$ cat src/rtl/bus_arbiter.sv
// bus_arbiter: single-port RAM arbiter between the CPU microcode path and a
// DMA loader/debug port. Every access takes one IDLE arbitration cycle plus
// one grant cycle. CPU wins ties unless DMA has been starved STARVE_MAX times.
module bus_arbiter #(
    parameter int unsigned STARVE_MAX = 4
) (
    input  logic        clk,
    input  logic        reset,
    input  logic        cpu_req,
    input  logic        cpu_we,
    input  logic [11:0] cpu_addr,
    output logic        cpu_gnt,
    output logic        cpu_stall,
    input  logic        dma_req,
    input  logic        dma_we,
    input  logic [11:0] dma_addr,
    input  logic [3:0]  dma_wdata,
    output logic        dma_gnt,
    output logic [3:0]  dma_rdata,
    output logic        dma_rvalid,
    input  logic [3:0]  bus_data,
    output logic        ram_cs,
    output logic        ram_we,
    output logic [11:0] ram_addr,
    output logic        oe_dma
);

    localparam logic [1:0] IDLE    = 2'd0;
    localparam logic [1:0] CPU_ACC = 2'd1;
    localparam logic [1:0] DMA_ACC = 2'd2;

    localparam logic [3:0] STARVE_LIM = 4'(STARVE_MAX);

    logic [1:0] state;
    logic [1:0] next_state;
    logic [3:0] starve_cnt;
    logic       dma_rd_done;

    // dma_wdata reaches the bus through the external driver gated by oe_dma
    logic unused_wdata;
    assign unused_wdata = ^dma_wdata;

    assign dma_rd_done = (state == DMA_ACC) && !dma_we;

    // Arbitration: requests are only sampled in IDLE; grant states last one cycle
    always_comb begin
        next_state = IDLE;
        case (state)
            IDLE: begin
                if (cpu_req && dma_req)
                    next_state = (starve_cnt == STARVE_LIM) ? DMA_ACC : CPU_ACC;
                else if (cpu_req)
                    next_state = CPU_ACC;
                else if (dma_req)
                    next_state = DMA_ACC;
                else
                    next_state = IDLE;
            end
            default: next_state = IDLE;
        endcase
    end

    // State register
    always_ff @(posedge clk) begin
        if (!reset)
            state <= IDLE;
        else
            state <= next_state;
    end

    // Count CPU grants taken while DMA waits; cleared once DMA is served or idle
    always_ff @(posedge clk) begin
        if (!reset)
            starve_cnt <= '0;
        else if (!dma_req)
            starve_cnt <= '0;
        else if (state == IDLE && next_state == DMA_ACC)
            starve_cnt <= '0;
        else if (state == IDLE && next_state == CPU_ACC && starve_cnt != STARVE_LIM)
            starve_cnt <= starve_cnt + 4'd1;
    end

    // Capture the bus nibble at the end of a DMA read grant
    always_ff @(posedge clk) begin
        if (!reset) begin
            dma_rdata  <= '0;
            dma_rvalid <= 1'b0;
        end else begin
            dma_rvalid <= dma_rd_done;
            if (dma_rd_done)
                dma_rdata <= bus_data;
        end
    end

    // Decode RAM control and grants from the current state
    always_comb begin
        cpu_gnt  = 1'b0;
        dma_gnt  = 1'b0;
        ram_cs   = 1'b0;
        ram_we   = 1'b0;
        ram_addr = '0;
        oe_dma   = 1'b0;
        case (state)
            CPU_ACC: begin
                cpu_gnt  = 1'b1;
                ram_cs   = 1'b1;
                ram_we   = cpu_we;
                ram_addr = cpu_addr;
            end
            DMA_ACC: begin
                dma_gnt  = 1'b1;
                ram_cs   = 1'b1;
                ram_we   = dma_we;
                ram_addr = dma_addr;
                oe_dma   = dma_we;
            end
            default: ;
        endcase
    end

    assign cpu_stall = cpu_req && !cpu_gnt;

endmodule

$ cat config.mk
export PLATFORM = asap7
export DESIGN_NAME = bus_arbiter
export DESIGN_NICKNAME = d
export VERILOG_FILES = /design/src/rtl/bus_arbiter.sv
export SDC_FILE = /design/constraint.sdc
export NUM_CORES = 1
export LEC_CHECK = 0
export BUFFER_PORTS_ARGS = -buffer_cell BUFx3_ASAP7_75t_R
export CAP_MARGIN = 20
export CELL_PAD_IN_SITES_DETAIL_PLACEMENT = 1
export CELL_PAD_IN_SITES_GLOBAL_PLACEMENT = 1
export CORE_ASPECT_RATIO = 1.4
export CORE_MARGIN = 2.5
export CORE_UTILIZATION = 28
export CORNER = TC
export CTS_CLUSTER_SIZE = 30
export DETAILED_ROUTE_END_ITERATION = 10
export PLACE_DENSITY = 0.76
export SLEW_MARGIN = 20
export SYNTH_ARGS = -nofsm -noshare
export SYNTH_HDL_FRONTEND = slang
export SYNTH_SLANG_ARGS = --single-unit
$ cat constraint.sdc
# times in ps, capacitances in fF
create_clock -name clk -period 270 [get_ports clk]
set_input_delay 13.5 -clock clk [delete_from_list [all_inputs] [get_ports clk]]
set_output_delay 13.5 -clock clk [all_outputs]
set_load 1 [all_outputs]
Yosys cells after proc, flatten, opt, wreduce, memory -nomap -nowiden
Index checks and enable logic that the tools add are counted.
Widths: inputs -> output; s select.
{"block": "word_totals", "elab_cells": 35, "output_inout_bits": 23, "inputBits": 38, "register_bits": 11}
{"block": "classes", "n_reduce_logical": 11, "bitwise_logic": 2, "mux": 11, "eq_ne": 6, "n_addsub": 1}
{"operator": "$pmux 12 s2", "count": 1}
{"operator": "$mux 2", "count": 5}
{"operator": "$logic_and 1x1->1", "count": 6}
{"operator": "$add 4x1->4 const B", "count": 1}
{"operator": "$eq 2x1->1 const B", "count": 2}
{"operator": "$eq 2x2->1 const B", "count": 2}
{"operator": "$eq 4x3->1 const B", "count": 1}
{"operator": "$mux 1", "count": 4}
{"operator": "$ne 4x3->1 const B", "count": 1}
{"operator": "$reduce_or 3->1", "count": 1}
{"operator": "$logic_not 1->1", "count": 2}
{"operator": "$logic_not 2->1", "count": 1}
{"operator": "$not 1->1", "count": 2}
{"operator": "$pmux 1 s2", "count": 1}
{"operator": "$reduce_or 2->1", "count": 1}

Logic depth before layout (Yosys ltp)
Gate-level depths: netlist of run 1.
{"block": "depth", "depth_word": 7, "ltp_mapped": 5}

Least setup slack after synthesis of run 1
No wires, ideal clock.
{"block": "synth_path", "path_kind": "flip-flop to flip-flop", "from": "register state[0]", "to": "register starve_cnt[3]", "n_path_buf": 1, "stages_incl_launch_ff": 6, "setup_time_ps": 20.5, "setup_slack_ps": 67.5, "t_required_ps": 249.5, "synth_period_minus_slack_ps": 202.5, "t_arrival_ps": 182.0, "cell_sequence": "DFFHQNx1 BUFx6f NAND3x1 OR4x2 XNOR2x1 AND4x2"}
{"block": "synth_via", "elab_chain_len": 5, "word_cells_on_any_way": 8}
{"element": "start, declared", "line_no": "34", "text": "logic [1:0] state;"}
{"element": "start signal, assigned", "line_no": "68", "text": "state <= next_state;"}
{"element": "$logic_not 2->1 (*)", "line_no": "48, 77, 79"}
{"element": "$mux 2", "line_no": "48", "text": "case (state)"}
{"element": "$eq 2x2->1 / $eq 2x1->1 (equally long branches)", "line_no": "77, 79"}
{"element": "$logic_and 1x1->1, on equally long branches", "line_no": "77, 79"}
{"element": "$reduce_or 3->1 (no line) / $logic_and 1x1->1 (equally long branches)"}
{"element": "end signal, assigned", "line_no": "80", "text": "starve_cnt <= starve_cnt + 4'd1;"}
{"element": "end, declared", "line_no": "36", "text": "logic [3:0] starve_cnt;"}
Every way passes the cells marked *; elsewhere a longest branch is shown, timed or not.
A chain may end at the register's enable or synchronous reset.

Worst setup path in the final report of run 1
{"block": "layout_path", "from": "register state[1]", "to": "output port ram_addr[10]"}
{"block": "layout_via", "elab_chain_len": 2, "word_cells_on_any_way": 3}
{"element": "$eq 2x2->1 / $eq 2x1->1 (equally long branches)", "line_no": "103", "text": "case (state)"}
{"element": "$pmux 12 s2 (*)", "line_no": "103"}
{"element": "end, declared", "line_no": "24", "text": "output logic [11:0] ram_addr,"}
Marks and branches as above.

==> impl_metrics.py, run 1 <==
metrics = {
    "synthesis": {
        "yosys.cell_count.top_type": "DFFHQNx1",
        "yosys.area_share.simple": 0.2667,
        "synth-xor-area-share": 0.01818,
        "ys_seq_area_frac": 0.3333,
        "ys_types": 26,
        "yosys_warnings": 1,
        "synthAdderAreaFrac": 0,
        "synth_top_cell_area_share": 0.3333,
        "synthFlopType": "DFFHQNx1",
        "synth_compound_gate_area_share": 0.2848,
        "yosys-top-cells-count": "DFFHQNx1, INVx1, AO22x2",
        "ys_seq_elements": 11,
        "synth_comb_area_leader": "compound AO/OA/AOI/OAI gates",
        "synth_top_cell_by_area": "DFFHQNx1",
        "syn_area_sq_um": 9.623,
        "syn_nets": 111,
        "synthArstFlopShare": 0,
        "yosys-top-cells-area": "DFFHQNx1, AO22x2, OA211x2, INVx1, OR3x1",
        "syn_avg_cell_area_sq_um": 0.1318,
        "netlist_instances": 73,
    },
    "global_route": {
        "grt_max_degree": 16,
        "grt_pass1_vias": 984,
        "grt_pass1_wl_um": 572,
        "grt_overflow": 0,
        "grt_usage": 0.03990,
    },
    "clock_network": {
        "path_clk_slew_ps": 22,
        "cts-buffers-inserted": 3,
        "cts_tree": "built",
        "cts_root_buf": "BUFx2",
        "worstSkewPairLatency_ps": 40,
        "cts.sinks": 11,
        "clock_path_buffers": 2,
        "post_cts.repair.setup_buffers": 0,
        "ctsHtreeMaxLevel": 1,
    },
    "worst_setup_path": {
        "slowest_stage": "DFFHQNx1",
        "end_kind": "primary output",
        "worstSetupPathType": "flip-flop to primary output",
        "r2r_setup_slack_ps": 50,
        "start_kind": "flip-flop",
        "critPathMaxStageDelay_ps": 72,
        "critical_path_arrival_ps": 239,
        "crit_fanout": 14,
        "crit_required_ps": 257,
        "path_cells": "INVx2 -> NAND2x2 -> INVx3 -> AO22x1 -> BUFx3",
    },
    "final_layout": {
        "fin_area_sq_um": 16.10,
        "final_util": 0.5055,
        "finalNonFillerCells": 180,
        "antennaDiodeCount": 0,
        "final_layout_size_suffix_gt1_frac": 0.6818,
        "nFillCells": 242,
        "area_growth_syn_to_layout_pct": 67.27,
        "layout.nets": 171,
        "regArea_sq_um": 3.222,
        "multiInputGateArea_sq_um": 5.540,
    },
    "sta": {
        "layout_min_cycle_time_ps": 252.8,
        "tns_ps": 0,
        "fin_worst_skew_ps": 2.070,
        "slew_headroom": 0.8303,
        "hold_violations": 0,
        "post-route-period-util": 0.9362,
        "finalWorstSetupSlack_ps": 17.22,
        "rsz0062_at_grt": "no",
        "max_freq_mhz": 3956,
        "setup_viol": 0,
        "tightestPinTransition_ps": 54.30,
        "slew_viol_final": 0,
    },
    "placed_design": {
        "dp_cells": 173,
        "io_buffers": 56,
        "dp_slack_ps": 42.58,
        "place_congestion": 0.4612,
        "place_area_sq_um": 15.50,
        "hpwl_um": 352.8,
    },
    "routing": {
        "ant_nets": 0,
        "dr_wl_m3_um": 159,
        "drtIter0Drc": 38,
        "vias": 948,
        "first_pass_iters": 2,
        "drc": 0,
        "wl_um": 388,
        "via_per_inst": 5.267,
        "m4_length_um": 57,
        "wl_per_cell_um": 2.156,
        "m2Wirelength_um": 135,
    },
    "die": {
        "die_h_um": 11.94,
        "boundaryPins": 61,
        "initial_utilization": 0.3022,
        "rows": 24,
        "core_sq_um": 31.84,
        "die_w_um": 9.954,
        "dieArea_sq_um": 118.8,
    },
    "pwr": {
        "leakage_nw": 15.96,
        "powerDensity_nw_per_um2": 7336,
        "peakVddDrop_mv": 2.066,
    },
    "worst_hold_path": {
        "hold_class": "input pin to flip-flop",
    },
    "job": {
        "maxCapViolCount": 0,
    },
    "outcome": {
        "status": "complete, no violations",
    },
}
per-stage QoR:
step                      hold WS (ps)  power (mW)
after CTS                        9.946      0.1189
final                            11.02      0.1181
after global placement           39.46     0.08743
after detailed placement         39.78     0.08813
after global routing             9.297      0.1224
after floorplan                  16.72     0.06764
report_power, final:
group          switching [mW]  total (mW)  leakage, nW  internal [mW]
Clock                  0.0165      0.0315        0.273         0.0150
Combinational          0.0128      0.0353         13.2         0.0224
Sequential            0.00156      0.0513         2.48         0.0498
sequential cells by signal, indices dropped and copies added, names as in the netlist:
register    cells
starve_cnt      4
dma_rdata       4
state           2
dma_rvalid      1
placed cells by master (no fill, tap or decap), types with 2 or more instances in the layout:
| cell type | count |
|---|---|
| AND2x2 | 2 |
| AND3x1 | 2 |
| AND4x2 | 2 |
| AO21x1 | 4 |
| AO22x1 | 3 |
| AO22x2 | 9 |
| BUFx2 | 7 |
| BUFx3 | 56 |
| DFFHQNx1 | 10 |
| INVx1 | 9 |
| NAND2x1 | 3 |
| NOR2x1 | 2 |
| OA211x2 | 5 |
| OR3x1 | 5 |
cell families after synthesis:
kind of cell,Yosys count
XOR/XNOR,1
flip-flops,11
buffers and inverters,15
AND/OR/NAND/NOR,24
AO/OA/AOI/OAI,22
repair_timing:
item / 4_1_cts / 5_1_grt
hold buffers: 3 / 0
resized for setup: 1 / 2
setup endpoints to repair: 12 / 13
hold endpoints to repair: 4 / 0
worst paths after layout:
check                                   from            end  cells past startpoint
worst max register to register      state[0]  starve_cnt[0]                      5
worst min-delay path                 dma_req  starve_cnt[3]                      3
worst max-delay path                state[1]   ram_addr[10]                      5
worst min register to register  dma_rdata[1]   dma_rdata[1]                      2
critical path: cells and delay by family, from the launching register on:
kind,cells,cell delay (ps)
AOI/OAI and AO/OA,1,32
DFF,1,71
buffers and inverters,3,68
and+or+nand+nor,1,26
cell type report:
type                    count  share of cell area
flip-flops and latches     11              0.2002
repair buffers             59              0.3179
well taps                  48             0.08696
inverters                  11             0.03261
clock buffers               4             0.01812
multi-input cells          47              0.3442
layer usage:
| metal | vias to the layer above | track usage | part of all wire |
|---|---|---|---|
| M1 | 380 | - | - |
| M2 | 477 | 0.06862 | 0.35 |
| M3 | 69 | 0.07206 | 0.41 |
| M4 | 22 | 0.03286 | 0.15 |
| M5 | 0 | 0.02408 | 0.093 |
| M6 | 0 | 0 | 0 |
| M7 | - | 0 | 0 |
(Power assumes the default switching activity.)
==> run 2: changes to the inputs <==
- PLACE_DENSITY: 0.76 -> unset
- PLACE_DENSITY_LB_ADDON: unset -> 0.05
==> run 2 against run 1 <==
  * Critical path depth decreased by 1
  * Routed wire length shrank 2.6%
  * Clock-buffer cell count unchanged
  * Die area did not move
  * Sequential power is essentially flat
  * Via count shrank 2.4%
  * Final area increased by 0.73%
  * Global-route usage decreased by 0.28 points
  * Critical path type unchanged
  * Critical endpoint is now ram_addr[11]
  * Largest cell class unchanged
==> impl_metrics.py, run 2 (synthesis gave the netlist of run 1 again) <==
metrics = {
    "sta": {
        "tightestPinTransition_ps": 85.80,
        "rsz0062_at_grt": "no",
        "setup_viol": 0,
        "fin_worst_skew_ps": 2.751,
        "hold_violations": 0,
        "post-route-period-util": 0.9577,
        "tns_ps": 0,
        "slew_headroom": 0.7319,
        "slew_viol_final": 0,
        "layout_min_cycle_time_ps": 258.6,
        "max_freq_mhz": 3867,
    },
    "global_route": {
        "grt_usage": 0.03708,
        "grt_pass1_vias": 961,
        "grt_overflow": 0,
        "grt_max_degree": 16,
        "grt_pass1_wl_um": 543,
    },
    "final_layout": {
        "layout_common_cells": "BUFx3, DFFHQNx1, INVx1, AO22x2, BUFx2",
        "area_growth_syn_to_layout_pct": 68.48,
        "layout.nets": 171,
        "reg_top3": "dma_rdata x4, starve_cnt x4, state x2",
        "final_layout_size_suffix_gt1_frac": 0.6742,
        "final_common_cell": "BUFx3",
        "antennaDiodeCount": 0,
        "fin_area_sq_um": 16.21,
        "final_util": 0.5092,
    },
    "clock_network": {
        "worstSkewPairLatency_ps": 41,
        "cts_root_buf": "BUFx2",
        "cts-buffers-inserted": 3,
        "clock_path_buffers": 2,
        "ctsHtreeMaxLevel": 1,
        "post_cts.repair.setup_buffers": 0,
        "path_clk_slew_ps": 22,
        "cts.sinks": 11,
        "cts_tree": "built",
    },
    "pwr": {
        "switchingPower_uw": 31.30,
        "swShare": 0.2407,
        "peakVddDrop_mv": 3.448,
        "powerDensity_nw_per_um2": 8019,
        "power_frac_comb": 0.268,
        "leakage_nw": 16.16,
        "p_int_uw": 98.70,
        "pwr-share-seq": 0.393,
        "clockPowerShare": 0.338,
    },
    "routing": {
        "ant_nets": 0,
        "vias": 925,
        "first_pass_iters": 2,
        "wl_um": 378,
        "drc": 0,
        "wl_per_cell_um": 2.100,
        "via_per_inst": 5.139,
        "drtIter0Drc": 19,
    },
    "job": {
        "maxCapViolCount": 0,
    },
    "die": {
        "die_h_um": 11.94,
        "boundaryPins": 61,
        "rows": 24,
        "core_sq_um": 31.84,
        "die_w_um": 9.954,
        "dieArea_sq_um": 118.8,
        "initial_utilization": 0.3022,
    },
    "worst_setup_path": {
        "crit_fanout": 14,
        "critical_path_arrival_ps": 245,
        "worstSetupPathType": "flip-flop to primary output",
        "crit_required_ps": 257,
        "end_kind": "primary output",
        "start_kind": "flip-flop",
    },
    "placed_design": {
        "place_congestion": 0.4898,
        "io_buffers": 56,
        "place_area_sq_um": 15.50,
        "hpwl_um": 335,
    },
    "worst_hold_path": {
        "hold_class": "input pin to flip-flop",
    },
    "outcome": {
        "status": "complete, no violations",
    },
}
## run 2: cell types whose count changed in the layout (fill, tap and decap cells not counted)
cell      previous run  this run
DFFHQNx1            10        11
BUFx2                7         6
DFFHQNx2             1         0
BUFx10               0         1
## run 2: layout make-up
| type | instances | area (sq um) |
|---|---|---|
| inverter | 11 | 0.5249 |
| sequential | 11 | 3.208 |
| fill | 249 | 15.63 |
| clock buffer | 4 | 0.4228 |
| timing repair buffer | 59 | 5.118 |
| multi-input combinational | 47 | 5.540 |
| tap | 48 | 1.400 |
## run 2: path summary, 6_finish.rpt
kind	from	endpoint	slack, ps	depth (start not counted)
worst min-delay path	dma_req	starve_cnt[0]	11	3
worst max register to register	state[0]	starve_cnt[3]	27	5
worst max-delay path	state[0]	ram_addr[11]	11	4
worst min register to register	dma_rdata[0]	dma_rdata[0]	76	2
## run 2: worst max-delay path, cell delays in order, from the launching register on
cell and delay, ps:
DFFHQNx1 86, NAND2x2 41, INVx3 25, AO22x1 32
BUFx3 19
## run 2: through the flow
stage / hold slack [ps] / setup WS [ps] / std cells / power (mW)
floorplan: 16.72 / 67.52 / 73 / 0.06764
global placement: 39.79 / 44.77 / 173 / 0.08761
detailed placement: 40.05 / 43.60 / 173 / 0.08782
CTS: 10.20 / 2.007 / 180 / 0.1310
global route: 10.26 / 0.7660 / 180 / 0.1341
finish: 10.97 / 11.43 / 180 / 0.1300
## run 2: per-layer routing
layer,part of all wire,wire [um],global-route usage
M7,0,0,0
M6,0,0,0
M5,0.17,64,0.03176
M4,0.10,39,0.02033
M3,0.43,163,0.07231
M2,0.29,111,0.05867
## run 2: repair_timing
item,CTS,global route
setup endpoints to repair,12,13
pin swaps,0,0
cloned,0,0
hold buffers,3,0
resized for setup,1,1
endpoints found under the hold margin,4,0
## run 2: power by group through the flow
stage	Combinational [mW]	Sequential [mW]	Clock, mW
2_1_floorplan	0.0153	0.0523	0
3_3_place_gp	0.0346	0.0530	0
3_5_place_dp	0.0348	0.0530	0
4_1_cts	0.0355	0.0511	0.0444
5_1_grt	0.0368	0.0512	0.0460
6_report	0.0349	0.0512	0.0440
==> run 3: changes to the inputs <==
==> constraint.sdc (replaced) <==
# times in ps, capacitances in fF
create_clock -name clk -period 270 [get_ports clk]
set_input_delay 27 -clock clk [delete_from_list [all_inputs] [get_ports clk]]
set_output_delay 27 -clock clk [all_outputs]
set_load 1 [all_outputs]
==> run 3 against run 2 <==
  * Maximum frequency increased by 0.83%
  * Clock-buffer cell count unchanged
  * Largest power group unchanged
  * Combinational power increased by 5%
==> impl_metrics.py, run 3 (synthesis gave the netlist of run 1 again) <==
metrics = {
    "clock_network": {
        "cts_root_buf": "BUFx2",
        "worstSkewPairLatency_ps": 41,
        "ctsHtreeMaxLevel": 1,
        "cts.sinks": 11,
        "path_clk_slew_ps": 25,
        "cts-buffers-inserted": 3,
        "clock_path_buffers": 2,
        "cts_tree": "built",
    },
    "die": {
        "die_w_um": 9.954,
        "core_sq_um": 31.84,
        "die_h_um": 11.94,
        "initial_utilization": 0.3022,
        "rows": 24,
        "boundaryPins": 61,
        "dieArea_sq_um": 118.8,
    },
    "sta": {
        "tightestPinTransition_ps": 53.38,
        "slew_viol_final": 0,
        "tns_ps": 0,
        "fin_worst_skew_ps": 3.796,
        "rsz0062_at_grt": "no",
        "hold_violations": 0,
        "post-route-period-util": 0.9498,
        "slew_headroom": 0.8332,
        "max_freq_mhz": 3899,
        "setup_viol": 0,
        "layout_min_cycle_time_ps": 256.4,
    },
    "routing": {
        "wl_um": 376,
        "ant_nets": 0,
        "dr_wl_m3_um": 152,
        "drtIter0Drc": 11,
        "via_per_inst": 5.289,
        "m4_length_um": 42,
        "m2Wirelength_um": 103,
        "highest_layer": "M5",
        "drc": 0,
        "wl_per_cell_um": 2.089,
        "first_pass_iters": 4,
        "vias": 952,
    },
    "worst_setup_path": {
        "worstSetupPathType": "flip-flop to primary output",
        "slowest_stage": "DFFHQNx1",
        "crit_fanout": 14,
        "end_kind": "primary output",
        "critical_path_arrival_ps": 229,
        "path_cells": "INVx1 -> NAND2x2 -> INVx3 -> AO22x1 -> BUFx3",
        "start_kind": "flip-flop",
        "crit_required_ps": 243,
        "critPathMaxStageDelay_ps": 57,
    },
    "final_layout": {
        "final_layout_size_suffix_gt1_frac": 0.6742,
        "final_common_cell": "BUFx3",
        "finalNonFillerCells": 180,
        "layout_common_cells": "BUFx3, INVx1, DFFHQNx1, AO22x2",
        "nFillCells": 249,
        "multiInputGateArea_sq_um": 5.540,
        "regArea_sq_um": 3.222,
        "layout.nets": 171,
        "antennaDiodeCount": 0,
        "reg_top3": "dma_rdata x4, starve_cnt x4, state x2",
        "area_growth_syn_to_layout_pct": 69.54,
    },
    "placed_design": {
        "io_buffers": 56,
        "dp_cells": 174,
        "hpwl_um": 336.6,
        "place_congestion": 0.4901,
    },
    "global_route": {
        "grt_usage": 0.03684,
        "grt_overflow": 0,
        "grt_pass1_vias": 966,
        "grt_pass1_wl_um": 533,
        "grt_max_degree": 16,
    },
    "pwr": {
        "peakVddDrop_mv": 2.817,
        "powerDensity_nw_per_um2": 8053,
        "leakage_nw": 16.52,
    },
    "worst_hold_path": {
        "hold_class": "input pin to flip-flop",
    },
    "job": {
        "maxCapViolCount": 0,
    },
    "outcome": {
        "status": "complete, no violations",
    },
}
-- run 3: area by class of cell --
type | instances | share of cell area
clock buffer | 4 | 0.02592
inverter | 11 | 0.03128
multi-input combinational | 47 | 0.3396
sequential | 11 | 0.1975
tap | 48 | 0.08579
timing repair buffer | 59 | 0.3199
-- run 3: worst paths after layout --
| kind | to | start | slack, ps | cells after the start |
|---|---|---|---|---|
| hold / removal | starve_cnt[3] | dma_req | 4 | 2 |
| setup reg to reg | starve_cnt[3] | state[0] | 39 | 6 |
| setup / recovery | ram_addr[11] | state[1] | 14 | 5 |
| hold reg to reg | dma_rdata[2] | dma_rdata[2] | 76 | 2 |
-- run 3: what timing repair did --
action	CTS	global route
endpoints found under the setup margin	14	12
pin swaps	0	0
hold buffers	0	0
cloned	0	0
setup buffers	0	2
gates resized for setup	2	0
-- run 3: power breakdown --
group          internal [mW]  leakage, nW  total (mW)  switching, mW
Clock                 0.0268        0.512      0.0444         0.0176
Sequential            0.0497         2.48      0.0505       0.000799
Combinational         0.0230         13.5      0.0365         0.0135
Total                 0.0995         16.5       0.131         0.0319
-- run 3: worst max-delay path, delay by kind of cell, from the launching register on --
| kind | cells | cell delay (ps) |
|---|---|---|
| buffers and inverters | 3 | 70 |
| flip-flops | 1 | 57 |
| AO/OA/AOI/OAI | 1 | 31 |
| AND/OR/NAND/NOR | 1 | 30 |
-- run 3: per-stage QoR --
stage          hold WS [ps]  setup WS (ps)  utilization  power [mW]  cell area (sq um)
5_1_grt               4.352          1.149       0.5124      0.1350              16.32
3_5_place_dp          53.44          33.78       0.4895     0.08813              15.59
2_1_floorplan         30.22          62.39            -     0.06764              9.623
4_1_cts               4.448          6.468       0.5050      0.1311              16.08
6_report              4.498          13.55       0.5124      0.1314              16.32
3_3_place_gp          53.33          36.24       0.4895     0.08786              15.59
-- run 3: routing by layer --
metal  track usage  vias to the layer above
M3         0.06767                       61
M6               0                        0
M5         0.03944                        0
M7               0                        -
M2         0.05396                      469
M1               -                      381
M4         0.02304                       41
